===== src/rtl/calc_pkg.sv =====
// Shared types and constants for the calculator front-end sequencer.
package calc_pkg;

  // Largest operand that decimal digit entry may build (8 digits).
  localparam int unsigned MAX_ENTRY = 99_999_999;

  // Display pattern shown after an ALU error; callers truncate it to their width.
  localparam logic [63:0] ERR_DISPLAY = '1;

  // Operator key codes as presented on the opcode input (3'b111 is reserved).
  typedef enum logic [2:0] {
    OP_NONE = 3'b000,
    OP_EQ   = 3'b001,
    OP_ADD  = 3'b010,
    OP_SUB  = 3'b011,
    OP_MUL  = 3'b100,
    OP_DIV  = 3'b101,
    OP_CLR  = 3'b110
  } opcode_e;

  typedef enum logic [2:0] {
    ST_ENTER_A,
    ST_ENTER_B,
    ST_EXEC,
    ST_SHOW,
    ST_ERR
  } state_e;

  // True for the four codes that name an ALU operation.
  function automatic logic is_arith(input logic [2:0] code);
    return (code >= OP_ADD) && (code <= OP_DIV);
  endfunction

endpackage


===== src/rtl/calc_controller_key_event.sv =====
// Press detector for the one-hot digit buttons: one registered event per
// press, with the pressed button encoded as a 4-bit digit.
module calc_controller_key_event (
  input  logic       clk,
  input  logic       pwr,
  input  logic [9:0] btn,
  output logic       evt,
  output logic [3:0] digit
);

  logic [9:0] btn_prev;
  logic [3:0] code;

  // Encode the highest set button; only consulted when btn is one-hot.
  // NOTE: every variable written here gets a default first so no latch is inferred.
  always_comb begin
    code = '0;
    for (int i = 0; i < 10; i++) begin
      if (btn[i]) code = 4'(i);
    end
  end

  // Edge detect: a press counts only if the previous sample was all-zero and
  // this one is a single button, so a multi-button press is dropped entirely.
  // NOTE: sequential state uses non-blocking assignments so all registers update together.
  always_ff @(posedge clk) begin
    if (pwr) begin
      btn_prev <= '0;
      evt      <= 1'b0;
      digit    <= '0;
    end else begin
      btn_prev <= btn;
      evt      <= (btn_prev == '0) && $onehot(btn);
      digit    <= code;
    end
  end

endmodule


===== src/rtl/calc_controller.sv =====
// Calculator front-end: decimal operand entry, operator latch and a single
// outstanding req/done transaction to the shared ALU.
module calc_controller #(
  parameter int          WIDTH     = 32,
  parameter int unsigned MAX_ENTRY = calc_pkg::MAX_ENTRY
) (
  input  logic             clk,
  input  logic             pwr,
  input  logic [9:0]       btn,
  input  logic [2:0]       opcode,
  output logic             alu_req,
  output logic [2:0]       alu_op,
  output logic [WIDTH-1:0] alu_a,
  output logic [WIDTH-1:0] alu_b,
  input  logic             alu_done,
  input  logic [WIDTH-1:0] alu_result,
  input  logic             alu_err,
  output logic [WIDTH-1:0] displayedNum,
  output logic             err,
  output logic             busy
);

  import calc_pkg::*;

  localparam int EW = WIDTH + 4;

  // Event registers
  logic       digit_evt;
  logic [3:0] digit;
  logic [2:0] opcode_prev;
  logic       key_evt;
  logic [2:0] key_code;

  // Sequencer state and its next values
  state_e           state, state_n;
  logic [WIDTH-1:0] acc, acc_n;
  logic [WIDTH-1:0] a_reg, a_n;
  opcode_e          op_reg, op_n;
  opcode_e          pend_op, pend_n;
  logic             b_typed, b_typed_n;
  logic [WIDTH-1:0] disp_n;
  logic             err_n, req_n, busy_n;
  logic [WIDTH-1:0] alu_a_n, alu_b_n;
  logic [2:0]       alu_op_n;

  // Decoded events for this cycle; a key event suppresses a coincident digit.
  logic is_clr, is_eq, is_op, is_dig;
  logic [EW-1:0]    acc_wide, entry_wide;
  logic             entry_ok;
  logic [WIDTH-1:0] entry_val;

  calc_controller_key_event u_key_event (
    .clk   (clk),
    .pwr   (pwr),
    .btn   (btn),
    .evt   (digit_evt),
    .digit (digit)
  );

  // Opcode press detector: event on the first non-zero code after zero.
  always_ff @(posedge clk) begin
    if (pwr) begin
      opcode_prev <= '0;
      key_evt     <= 1'b0;
      key_code    <= '0;
    end else begin
      opcode_prev <= opcode;
      key_evt     <= (opcode_prev == 3'b000) && (opcode != 3'b000);
      key_code    <= opcode;
    end
  end

  // Event decode and the candidate value for a digit appended to acc.
  always_comb begin
    is_clr     = key_evt && (key_code == OP_CLR);
    is_eq      = key_evt && (key_code == OP_EQ);
    is_op      = key_evt && is_arith(key_code);
    is_dig     = digit_evt && !key_evt;
    acc_wide   = {4'b0000, acc};
    entry_wide = (acc_wide << 3) + (acc_wide << 1) + EW'(digit);
    entry_ok   = entry_wide <= EW'(MAX_ENTRY);
    entry_val  = entry_wide[WIDTH-1:0];
  end

  // Next-state and next-register logic; everything holds unless a case changes it.
  always_comb begin
    state_n   = state;
    acc_n     = acc;
    a_n       = a_reg;
    op_n      = op_reg;
    pend_n    = pend_op;
    b_typed_n = b_typed;
    disp_n    = displayedNum;
    err_n     = err;
    req_n     = alu_req;
    busy_n    = busy;
    alu_a_n   = alu_a;
    alu_b_n   = alu_b;
    alu_op_n  = alu_op;

    if (is_clr) begin
      // Clear outranks everything, including an alu_done arriving this cycle.
      state_n   = ST_ENTER_A;
      acc_n     = '0;
      a_n       = '0;
      op_n      = OP_NONE;
      pend_n    = OP_NONE;
      b_typed_n = 1'b0;
      disp_n    = '0;
      err_n     = 1'b0;
      req_n     = 1'b0;
      busy_n    = 1'b0;
      alu_a_n   = '0;
      alu_b_n   = '0;
      alu_op_n  = '0;
    end else begin
      case (state)
        ST_ENTER_A: begin
          if (is_op) begin
            a_n       = acc;
            op_n      = opcode_e'(key_code);
            acc_n     = '0;
            b_typed_n = 1'b0;
            state_n   = ST_ENTER_B;
          end else if (is_dig && entry_ok) begin
            acc_n  = entry_val;
            disp_n = entry_val;
          end
        end

        ST_ENTER_B: begin
          if ((is_op || is_eq) && b_typed) begin
            alu_a_n   = a_reg;
            alu_b_n   = acc;
            alu_op_n  = op_reg;
            req_n     = 1'b1;
            busy_n    = 1'b1;
            b_typed_n = 1'b0;
            pend_n    = is_op ? opcode_e'(key_code) : OP_NONE;
            state_n   = ST_EXEC;
          end else if (is_op) begin
            op_n = opcode_e'(key_code);
          end else if (is_dig) begin
            b_typed_n = 1'b1;
            if (entry_ok) begin
              acc_n  = entry_val;
              disp_n = entry_val;
            end
          end
        end

        ST_EXEC: begin
          if (alu_done) begin
            req_n  = 1'b0;
            busy_n = 1'b0;
            if (alu_err) begin
              disp_n  = WIDTH'(ERR_DISPLAY);
              err_n   = 1'b1;
              state_n = ST_ERR;
            end else begin
              disp_n = alu_result;
              if (pend_op == OP_NONE) begin
                state_n = ST_SHOW;
              end else begin
                // Chained operator: the result becomes the next left operand.
                a_n       = alu_result;
                op_n      = pend_op;
                acc_n     = '0;
                b_typed_n = 1'b0;
                state_n   = ST_ENTER_B;
              end
            end
          end
        end

        ST_SHOW: begin
          if (is_op) begin
            a_n       = displayedNum;
            op_n      = opcode_e'(key_code);
            acc_n     = '0;
            b_typed_n = 1'b0;
            state_n   = ST_ENTER_B;
          end else if (is_dig) begin
            acc_n   = WIDTH'(digit);
            disp_n  = WIDTH'(digit);
            state_n = ST_ENTER_A;
          end
        end

        ST_ERR: begin
          if (is_dig) begin
            err_n   = 1'b0;
            acc_n   = WIDTH'(digit);
            disp_n  = WIDTH'(digit);
            state_n = ST_ENTER_A;
          end
        end

        default: state_n = ST_ENTER_A;
      endcase
    end
  end

  // State and datapath registers, synchronous reset on pwr.
  always_ff @(posedge clk) begin
    if (pwr) begin
      state        <= ST_ENTER_A;
      acc          <= '0;
      a_reg        <= '0;
      op_reg       <= OP_NONE;
      pend_op      <= OP_NONE;
      b_typed      <= 1'b0;
      displayedNum <= '0;
      err          <= 1'b0;
      alu_req      <= 1'b0;
      busy         <= 1'b0;
      alu_a        <= '0;
      alu_b        <= '0;
      alu_op       <= '0;
    end else begin
      state        <= state_n;
      acc          <= acc_n;
      a_reg        <= a_n;
      op_reg       <= op_n;
      pend_op      <= pend_n;
      b_typed      <= b_typed_n;
      displayedNum <= disp_n;
      err          <= err_n;
      alu_req      <= req_n;
      busy         <= busy_n;
      alu_a        <= alu_a_n;
      alu_b        <= alu_b_n;
      alu_op       <= alu_op_n;
    end
  end

endmodule


===== config.mk =====
export PLATFORM = asap7
export DESIGN_NAME = calc_controller
export DESIGN_NICKNAME = d
export VERILOG_FILES = /design/src/rtl/calc_pkg.sv /design/src/rtl/calc_controller_key_event.sv /design/src/rtl/calc_controller.sv
export SDC_FILE = /design/constraint.sdc
export NUM_CORES = 1
export LEC_CHECK = 0
export BUFFER_PORTS_ARGS = -buffer_cell BUFx2_ASAP7_75t_R
export CAP_MARGIN = 25
export CORE_MARGIN = 0.75
export CORE_UTILIZATION = 60
export CORNER = TC
export DETAILED_ROUTE_END_ITERATION = 10
export GPL_TIMING_DRIVEN = 0
export HOLD_SLACK_MARGIN = 12.0
export PLACE_DENSITY = 0.82
export SYNTH_ARGS = -nofsm -noshare
export SYNTH_HDL_FRONTEND = slang
export SYNTH_SLANG_ARGS = --single-unit

===== constraint.sdc =====
# times in ps, capacitances in fF
create_clock -name clk -period 810 [get_ports clk]
set_input_delay 40.5 -clock clk [delete_from_list [all_inputs] [get_ports clk]]
set_output_delay 40.5 -clock clk [all_outputs]
set_load 2 [all_outputs]

==> flow_metrics.tcl, run 1 <==
set metrics [dict create \
    dpl_worst_slack_ps 66.25 \
    netlist_area_um2 204.4 \
    cap_viol_max_count 0 \
    synthCells 1704 \
    grt_usage 0.1612 \
    outcome "completed" \
    dieArea_um2 398.3 \
    clk_latency_ps 91 \
    avgRoutedWirePerCell_um 2.585 \
    h-tree-depth 4 \
    synth_cell_types 51 \
    hold_slack_ps 15.81 \
    antenna_cells_inserted 0 \
    core_um2 338.1 \
    fin_crit_ps 766.6 \
    dpl.hpwl_mm 4.109 \
    cts_buffer_depth 2 \
    cts_sinks 194 \
    path_class "flip-flop to flip-flop" \
    drc 0 \
    synthToLayoutAreaGrowth_pct 13.56 \
    peakVddDrop_v 0.002504 \
    ys_ff_latch 194 \
    synth_nets 1756 \
    cp.arrival_ps 841 \
    avgSynthCellArea_um2 0.1200 \
    timing.fmax_mhz 1304 \
    setup_slack_ps 43.40 \
    cp_cell_sequence "FAx1 -> FAx1 -> INVx1 -> MAJx2 -> AOI221x1 -> AO221x1 -> NAND3x1 -> AOI221x1 -> OAI21x1 -> XOR2x2 -> OR4x1 -> OR5x1 -> AO21x1 -> BUFx6f -> NAND2x2 -> BUFx3 -> AO32x2" \
    firstDrtPassIters 4 \
    viasPerCell 8.286 \
    critPathMaxStageDelay_ps 102 \
    worstSetupStartpoint "u_key_event.digit[3]$_SDFF_PP0_" \
    slew_headroom 0.6472 \
    setup_tns_ps 0 \
    hp-start "alu_result[29]" \
    clock_skew_ps 6.621 \
    die_h_um 19.96 \
    final_core_util 0.6866 \
    cts_setup_buffers 0 \
    yosysWarnings 1 \
    drt_first_iter_violations 380 \
    cts.clk_slew.worst_paths_ps 19 \
    dieWidth_um 19.96 \
    cp_top_family "compound AO/OA/AOI/OAI gates" \
    startpoint_type "flip-flop" \
    cts_resized 0 \
    endpoint_kind "flip-flop" \
    grt_setup_unrepaired "no" \
    synth_top_flop_cell "DFFHQNx1" \
    grt_max_degree 18 \
    ant_nets 0 \
    fin_nets 2013 \
    cp.required_ps 885 \
    slew_viol_final 0 \
    layout-drive-gt1-share 0.4762 \
    placement.io_buffers 147 \
    start_util 0.6046 \
    finalSetupViolations 0 \
    wirelength_mm 5.454 \
    seq_area_frac_synth 0.2767 \
    cp_max_fo 10 \
    async_flop_share 0 \
    fin_crit_sh 0.9464 \
    ff2ff_setup_slack_ps 43 \
    critPathBufInv 3 \
    via_count 17484 \
    cts_buffers 17 \
    stdcell_count 2110 \
    hold_viol 0 \
    postCtsHoldBufs 77 \
    rows 68 \
    p_per_area_mw_per_mm2 4497 \
    overflow 0 \
    gp_congestion 0.6500 \
    hp-class "input port to flip-flop" \
    cts_tree "built" \
    cts_root_buffer "BUFx4" \
    worst_path_max_delay_cell "FAx1" \
    worstMarginPinSlew_ps 112.9 \
    first_global_vias 15357 \
    io_pins 151 \
    regToRegStartpoint "u_key_event.digit[3]$_SDFF_PP0_" \
    grt_pass1_wl_mm 8.211 \
    dp.cells 1987 \
    leakage_nw 249.1 \
]
==> tightest hold or removal path, delay by kind of cell <==
family	cells	cell delay [ps]
AOI/OAI and AO/OA	2	34
buffers and inverters	3	45
==> area by class of cell <==
class,instances,area [um2]
inverters,172,7.684
flip-flops and latches,194,56.57
plain buffers,137,11.53
repair buffers,238,17.35
multi-input cells,1201,128.6
fillers,1709,106.0
well taps,136,3.966
clock inverters,8,1.720
clock buffers,24,4.680
==> power by group <==
group          internal [mW]  leakage [nW]  switching, mW
logic                  0.193           198          0.228
registers              0.355          42.9         0.0265
clock network          0.126          8.12          0.115
==> cell usage in the layout (no fill, tap or decap), drive strengths merged, types with 62 or more instances in the layout <==
master	Yosys	layout
BUF	137	399
DFFHQN	194	194
NAND2	188	188
INV	172	176
OA211	152	152
OA21	110	110
AND2	84	84
AO21	82	82
AND3	73	73
AO32	62	62
==> synth_stat cells (all sizes together), types with 44 or more instances <==
library cell,n,area [um2]
AND2,84,7.348
AND3,73,6.401
AO21,82,7.173
AO32,62,7.523
AOI21,56,6.532
BUF,137,11.53
DFFHQN,194,56.57
INV,172,7.684
NAND2,188,16.50
NOR2,53,4.695
OA21,110,11.23
OA211,152,17.73
OR3,61,5.336
XNOR2,44,7.071
XOR2,46,7.392
==> path summary, 6_finish.rpt <==
path,end,cells after the start
min,displayedNum[29]$_SDFFE_PP0P_,5
max,acc[20]$_SDFFE_PP0P_,17
min reg2reg,b_typed$_SDFFE_PP0P_,2
max reg2reg,acc[20]$_SDFFE_PP0P_,17
==> through the flow <==
step,total power [mW],instance area (um2)
6_report,1.044,232.1
3_5_place_dp,0.7985,219.1
2_1_floorplan,0.7135,204.4
3_3_place_gp,0.7947,219.1
5_1_grt,1.067,232.1
4_1_cts,1.036,231.1
==> layer usage <==
layer	wire, um	track usage	vias to the layer above	part of all wire
M1	-	-	6443	-
M2	1807	0.3641	9301	0.33
M3	2635	0.3248	1554	0.48
M4	841	0.05596	182	0.15
M5	163	0.04001	4	0.030
M6	6	0	0	0.0011
M7	0	0	-	0
==> cell families (layout without fill, tap and decap cells) <==
family / count (synthesis) / in the layout / synth area share
AO/OA/AOI/OAI: 549 / 549 / 0.3065
AND/OR/NAND/NOR: 544 / 544 / 0.2394
buffers and inverters: 309 / 579 / 0.09401
flip-flops: 194 / 194 / 0.2767
XOR/XNOR: 90 / 90 / 0.07076
adder cells (fa/ha/maj): 18 / 18 / 0.01262
No activity file was read; power rests on OpenSTA's default activity.
==> run 2, diff against run 1 <==
SYNTH_HIERARCHICAL = 1   (was default)
SYNTH_MINIMUM_KEEP_SIZE = 0   (was default)
==> run 2 against run 1 <==
Against the previous run: worst setup slack worse by 17 ps; critical endpoint unchanged; largest power group is now registers; clock skew up 2.0 ps; combinational power down 82%; synthesized cell count down 0.53%; area after synthesis down 0.54%; non-clock buffer count down 21; global-route usage down 0.48 points; via count down 2.3%; worst hold slack worse by 1.8 ps; largest cell class unchanged; clock power up 7%; final cell count down 1.8%; design area down 1.4%.
==> flow_metrics.tcl, run 2 <==
set metrics [dict create \
    synthCells 1695 \
    layout-drive-gt1-share 0.4440 \
    antenna_cells_inserted 0 \
    cts_buffer_depth 2 \
    cp.required_ps 881 \
    yosysWarnings 33 \
    grt_max_degree 17 \
    slew_headroom 0.4903 \
    cts.clk_slew.worst_paths_ps 19 \
    h-tree-depth 4 \
    ys_ff_latch 194 \
    grt_pass1_wl_mm 7.772 \
    cts_root_buffer "BUFx4" \
    setup_tns_ps 0 \
    hold_viol 0 \
    regToRegStartpoint "u_key_event/digit[3]$_SDFF_PP0_" \
    fin_nets 1978 \
    placement.io_buffers 149 \
    final_common_cell "BUFx2" \
    synthToLayoutAreaGrowth_pct 12.54 \
    clk_latency_ps 90 \
    grt_setup_unrepaired "no" \
    hp-start "alu_result[31]" \
    gp_congestion 0.6561 \
    dieArea_um2 396.3 \
    avgSynthCellArea_um2 0.1199 \
    drt_first_iter_violations 485 \
    endpoint_kind "flip-flop" \
    route.m4.wl_um 804 \
    viasPerCell 8.251 \
    fin_crit_sh 0.9680 \
    io_pins 151 \
    netlist_top_cells_area "DFFHQNx1 28%, OA211x2 10%, NAND2x1 6.1%" \
    ant_nets 0 \
    first_global_vias 14833 \
    cts_buffers 17 \
    post-synth-top-count-cell "INVx1" \
    avgRoutedWirePerCell_um 2.506 \
    dieWidth_um 19.91 \
    cp_max_fo 10 \
    core_um2 332.1 \
    postLayoutCellArea_um2 228.8 \
    synth_nets 1747 \
    synth.largest_area_cell "DFFHQNx1" \
    drc 0 \
    final_core_util 0.6889 \
    clock_skew_ps 8.571 \
    via_count 17087 \
    ff2ff_setup_slack_ps 26 \
    slew_viol_final 0 \
    fin_crit_ps 784.0 \
    path_class "flip-flop to flip-flop" \
    start_util 0.6121 \
    wirelength_mm 5.189 \
    cap_viol_max_count 0 \
    worstSetupStartpoint "u_key_event/digit[3]$_SDFF_PP0_" \
    overflow 0 \
    firstDrtPassIters 5 \
    cp.arrival_ps 855 \
    stdcell_count 2071 \
    timing.fmax_mhz 1275 \
    netlist_area_um2 203.3 \
    wl_m2_mm 1.747 \
    dr_wl_m3_mm 2.438 \
    seq_area_frac_synth 0.2783 \
    peakVddDrop_v 0.001815 \
    synth_cell_types 51 \
    hp-class "input port to flip-flop" \
    dpl.hpwl_mm 3.986 \
    startpoint_type "flip-flop" \
    p_total_mw 0.6348 \
    die_h_um 19.91 \
    place_area_um2 218.1 \
    rows 67 \
    dp.cells 1978 \
    cts_sinks 194 \
    layout_common_cells "314 x BUFx2, 198 x INVx1, 194 x DFFHQNx1" \
    p_per_area_mw_per_mm2 2774 \
    leakage_nw 253.0 \
    async_flop_share 0 \
    grt_usage 0.1564 \
    finalSetupViolations 0 \
    ys_top_cells_by_count "198 x INVx1, 194 x DFFHQNx1, 178 x OA211x2" \
    outcome "completed" \
    synth.top_cell.area_share 0.2783 \
    cts_tree "built" \
    synth_top_flop_cell "DFFHQNx1" \
    worstMarginPinSlew_ps 163.1 \
]
[run 2: changes by cell type in the layout (fill, tap and decap cells not counted), moves of 13 or more]
cell	previous run	this run
OAI22x1	3	24
BUFx2	343	314
OR3x1	61	116
AO32x1	42	7
INVx1	167	198
AO221x1	8	26
OA211x2	152	178
NOR2x1	52	26
OA21x2	110	54
NAND2x1	187	142
AO21x1	82	115
AND2x2	84	71
AO32x2	20	0
[run 2: path summary, 6_finish.rpt]
kind / to / cells after the start
worst max-delay path: acc[20]$_SDFFE_PP0P_ / 20
worst min-delay path: displayedNum[31]$_SDFFE_PP0P_ / 5
worst max register to register: acc[20]$_SDFFE_PP0P_ / 20
worst min register to register: displayedNum[28]$_SDFFE_PP0P_ / 1
[run 2: cell type report]
| class | count | area [um2] |
|---|---|---|
| fillers | 1673 | 103.3 |
| plain buffers | 142 | 12.31 |
| well taps | 134 | 3.907 |
| repair buffers | 212 | 15.45 |
| clock inverters | 5 | 0.5832 |
| flip-flops and latches | 194 | 56.57 |
| multi-input cells | 1155 | 125.4 |
| clock buffers | 25 | 5.540 |
| inverters | 204 | 9.010 |
[run 2: stage by stage]
step | hold WS [ps] | setup slack [ps]
floorplan | 46.55 | 101.7
global placement | 61.42 | 28.16
detailed placement | 61.65 | 22.04
CTS | 12.08 | 17.84
global route | 12.67 | 2.314
finish | 14.06 | 25.95
[run 2: cells by family (layout without fill, tap and decap cells)]
| family | after synthesis | count (layout) | share of synthesized area |
|---|---|---|---|
| AOI/OAI and AO/OA | 533 | 533 | 0.3015 |
| xor gates and xnor gates | 92 | 92 | 0.07301 |
| adders and majority gates | 20 | 20 | 0.01398 |
| buffers and inverters | 346 | 588 | 0.1048 |
| DFF | 194 | 194 | 0.2783 |
| and+or+nand+nor | 510 | 510 | 0.2284 |
[run 2: worst max-delay path, cell delays in order (launching register included)]
cell      delay (ps)
DFFHQNx1          51
INVx1             23
INVx1             19
FAx1              94
FAx1              48
INVx1             27
OA211x2           37
AOI221x1          27
AO21x2            31
AO211x2           34
AO31x2            32
AND2x2            26
XNOR2x2           41
OR5x1             44
OR5x1             63
AO221x1           42
BUFx6f            24
AO21x2            28
BUFx12f           22
BUFx12f           24
OAI22x1           16
[run 2: power by group]
part | internal (mW) | switching, mW | total, mW
Combinational | 0.0354 | 0.0423 | 0.0779
Sequential | 0.294 | 0.00577 | 0.300
Clock | 0.149 | 0.109 | 0.257
Total | 0.478 | 0.157 | 0.635
[run 2: timing repair]
item	in CTS	in global routing
gates resized for setup	0	1
setup endpoints to repair	0	48
setup buffers	0	0
hold buffers	59	4
hold endpoints to repair	42	4
[run 2: metal layers]
layer	track usage	vias to the layer above	share of wire
M1	-	6325	-
M2	0.3765	9088	0.34
M3	0.3092	1479	0.47
M4	0.03662	189	0.15
M5	0.03939	6	0.037
M6	0	0	0.00096
M7	0	-	0
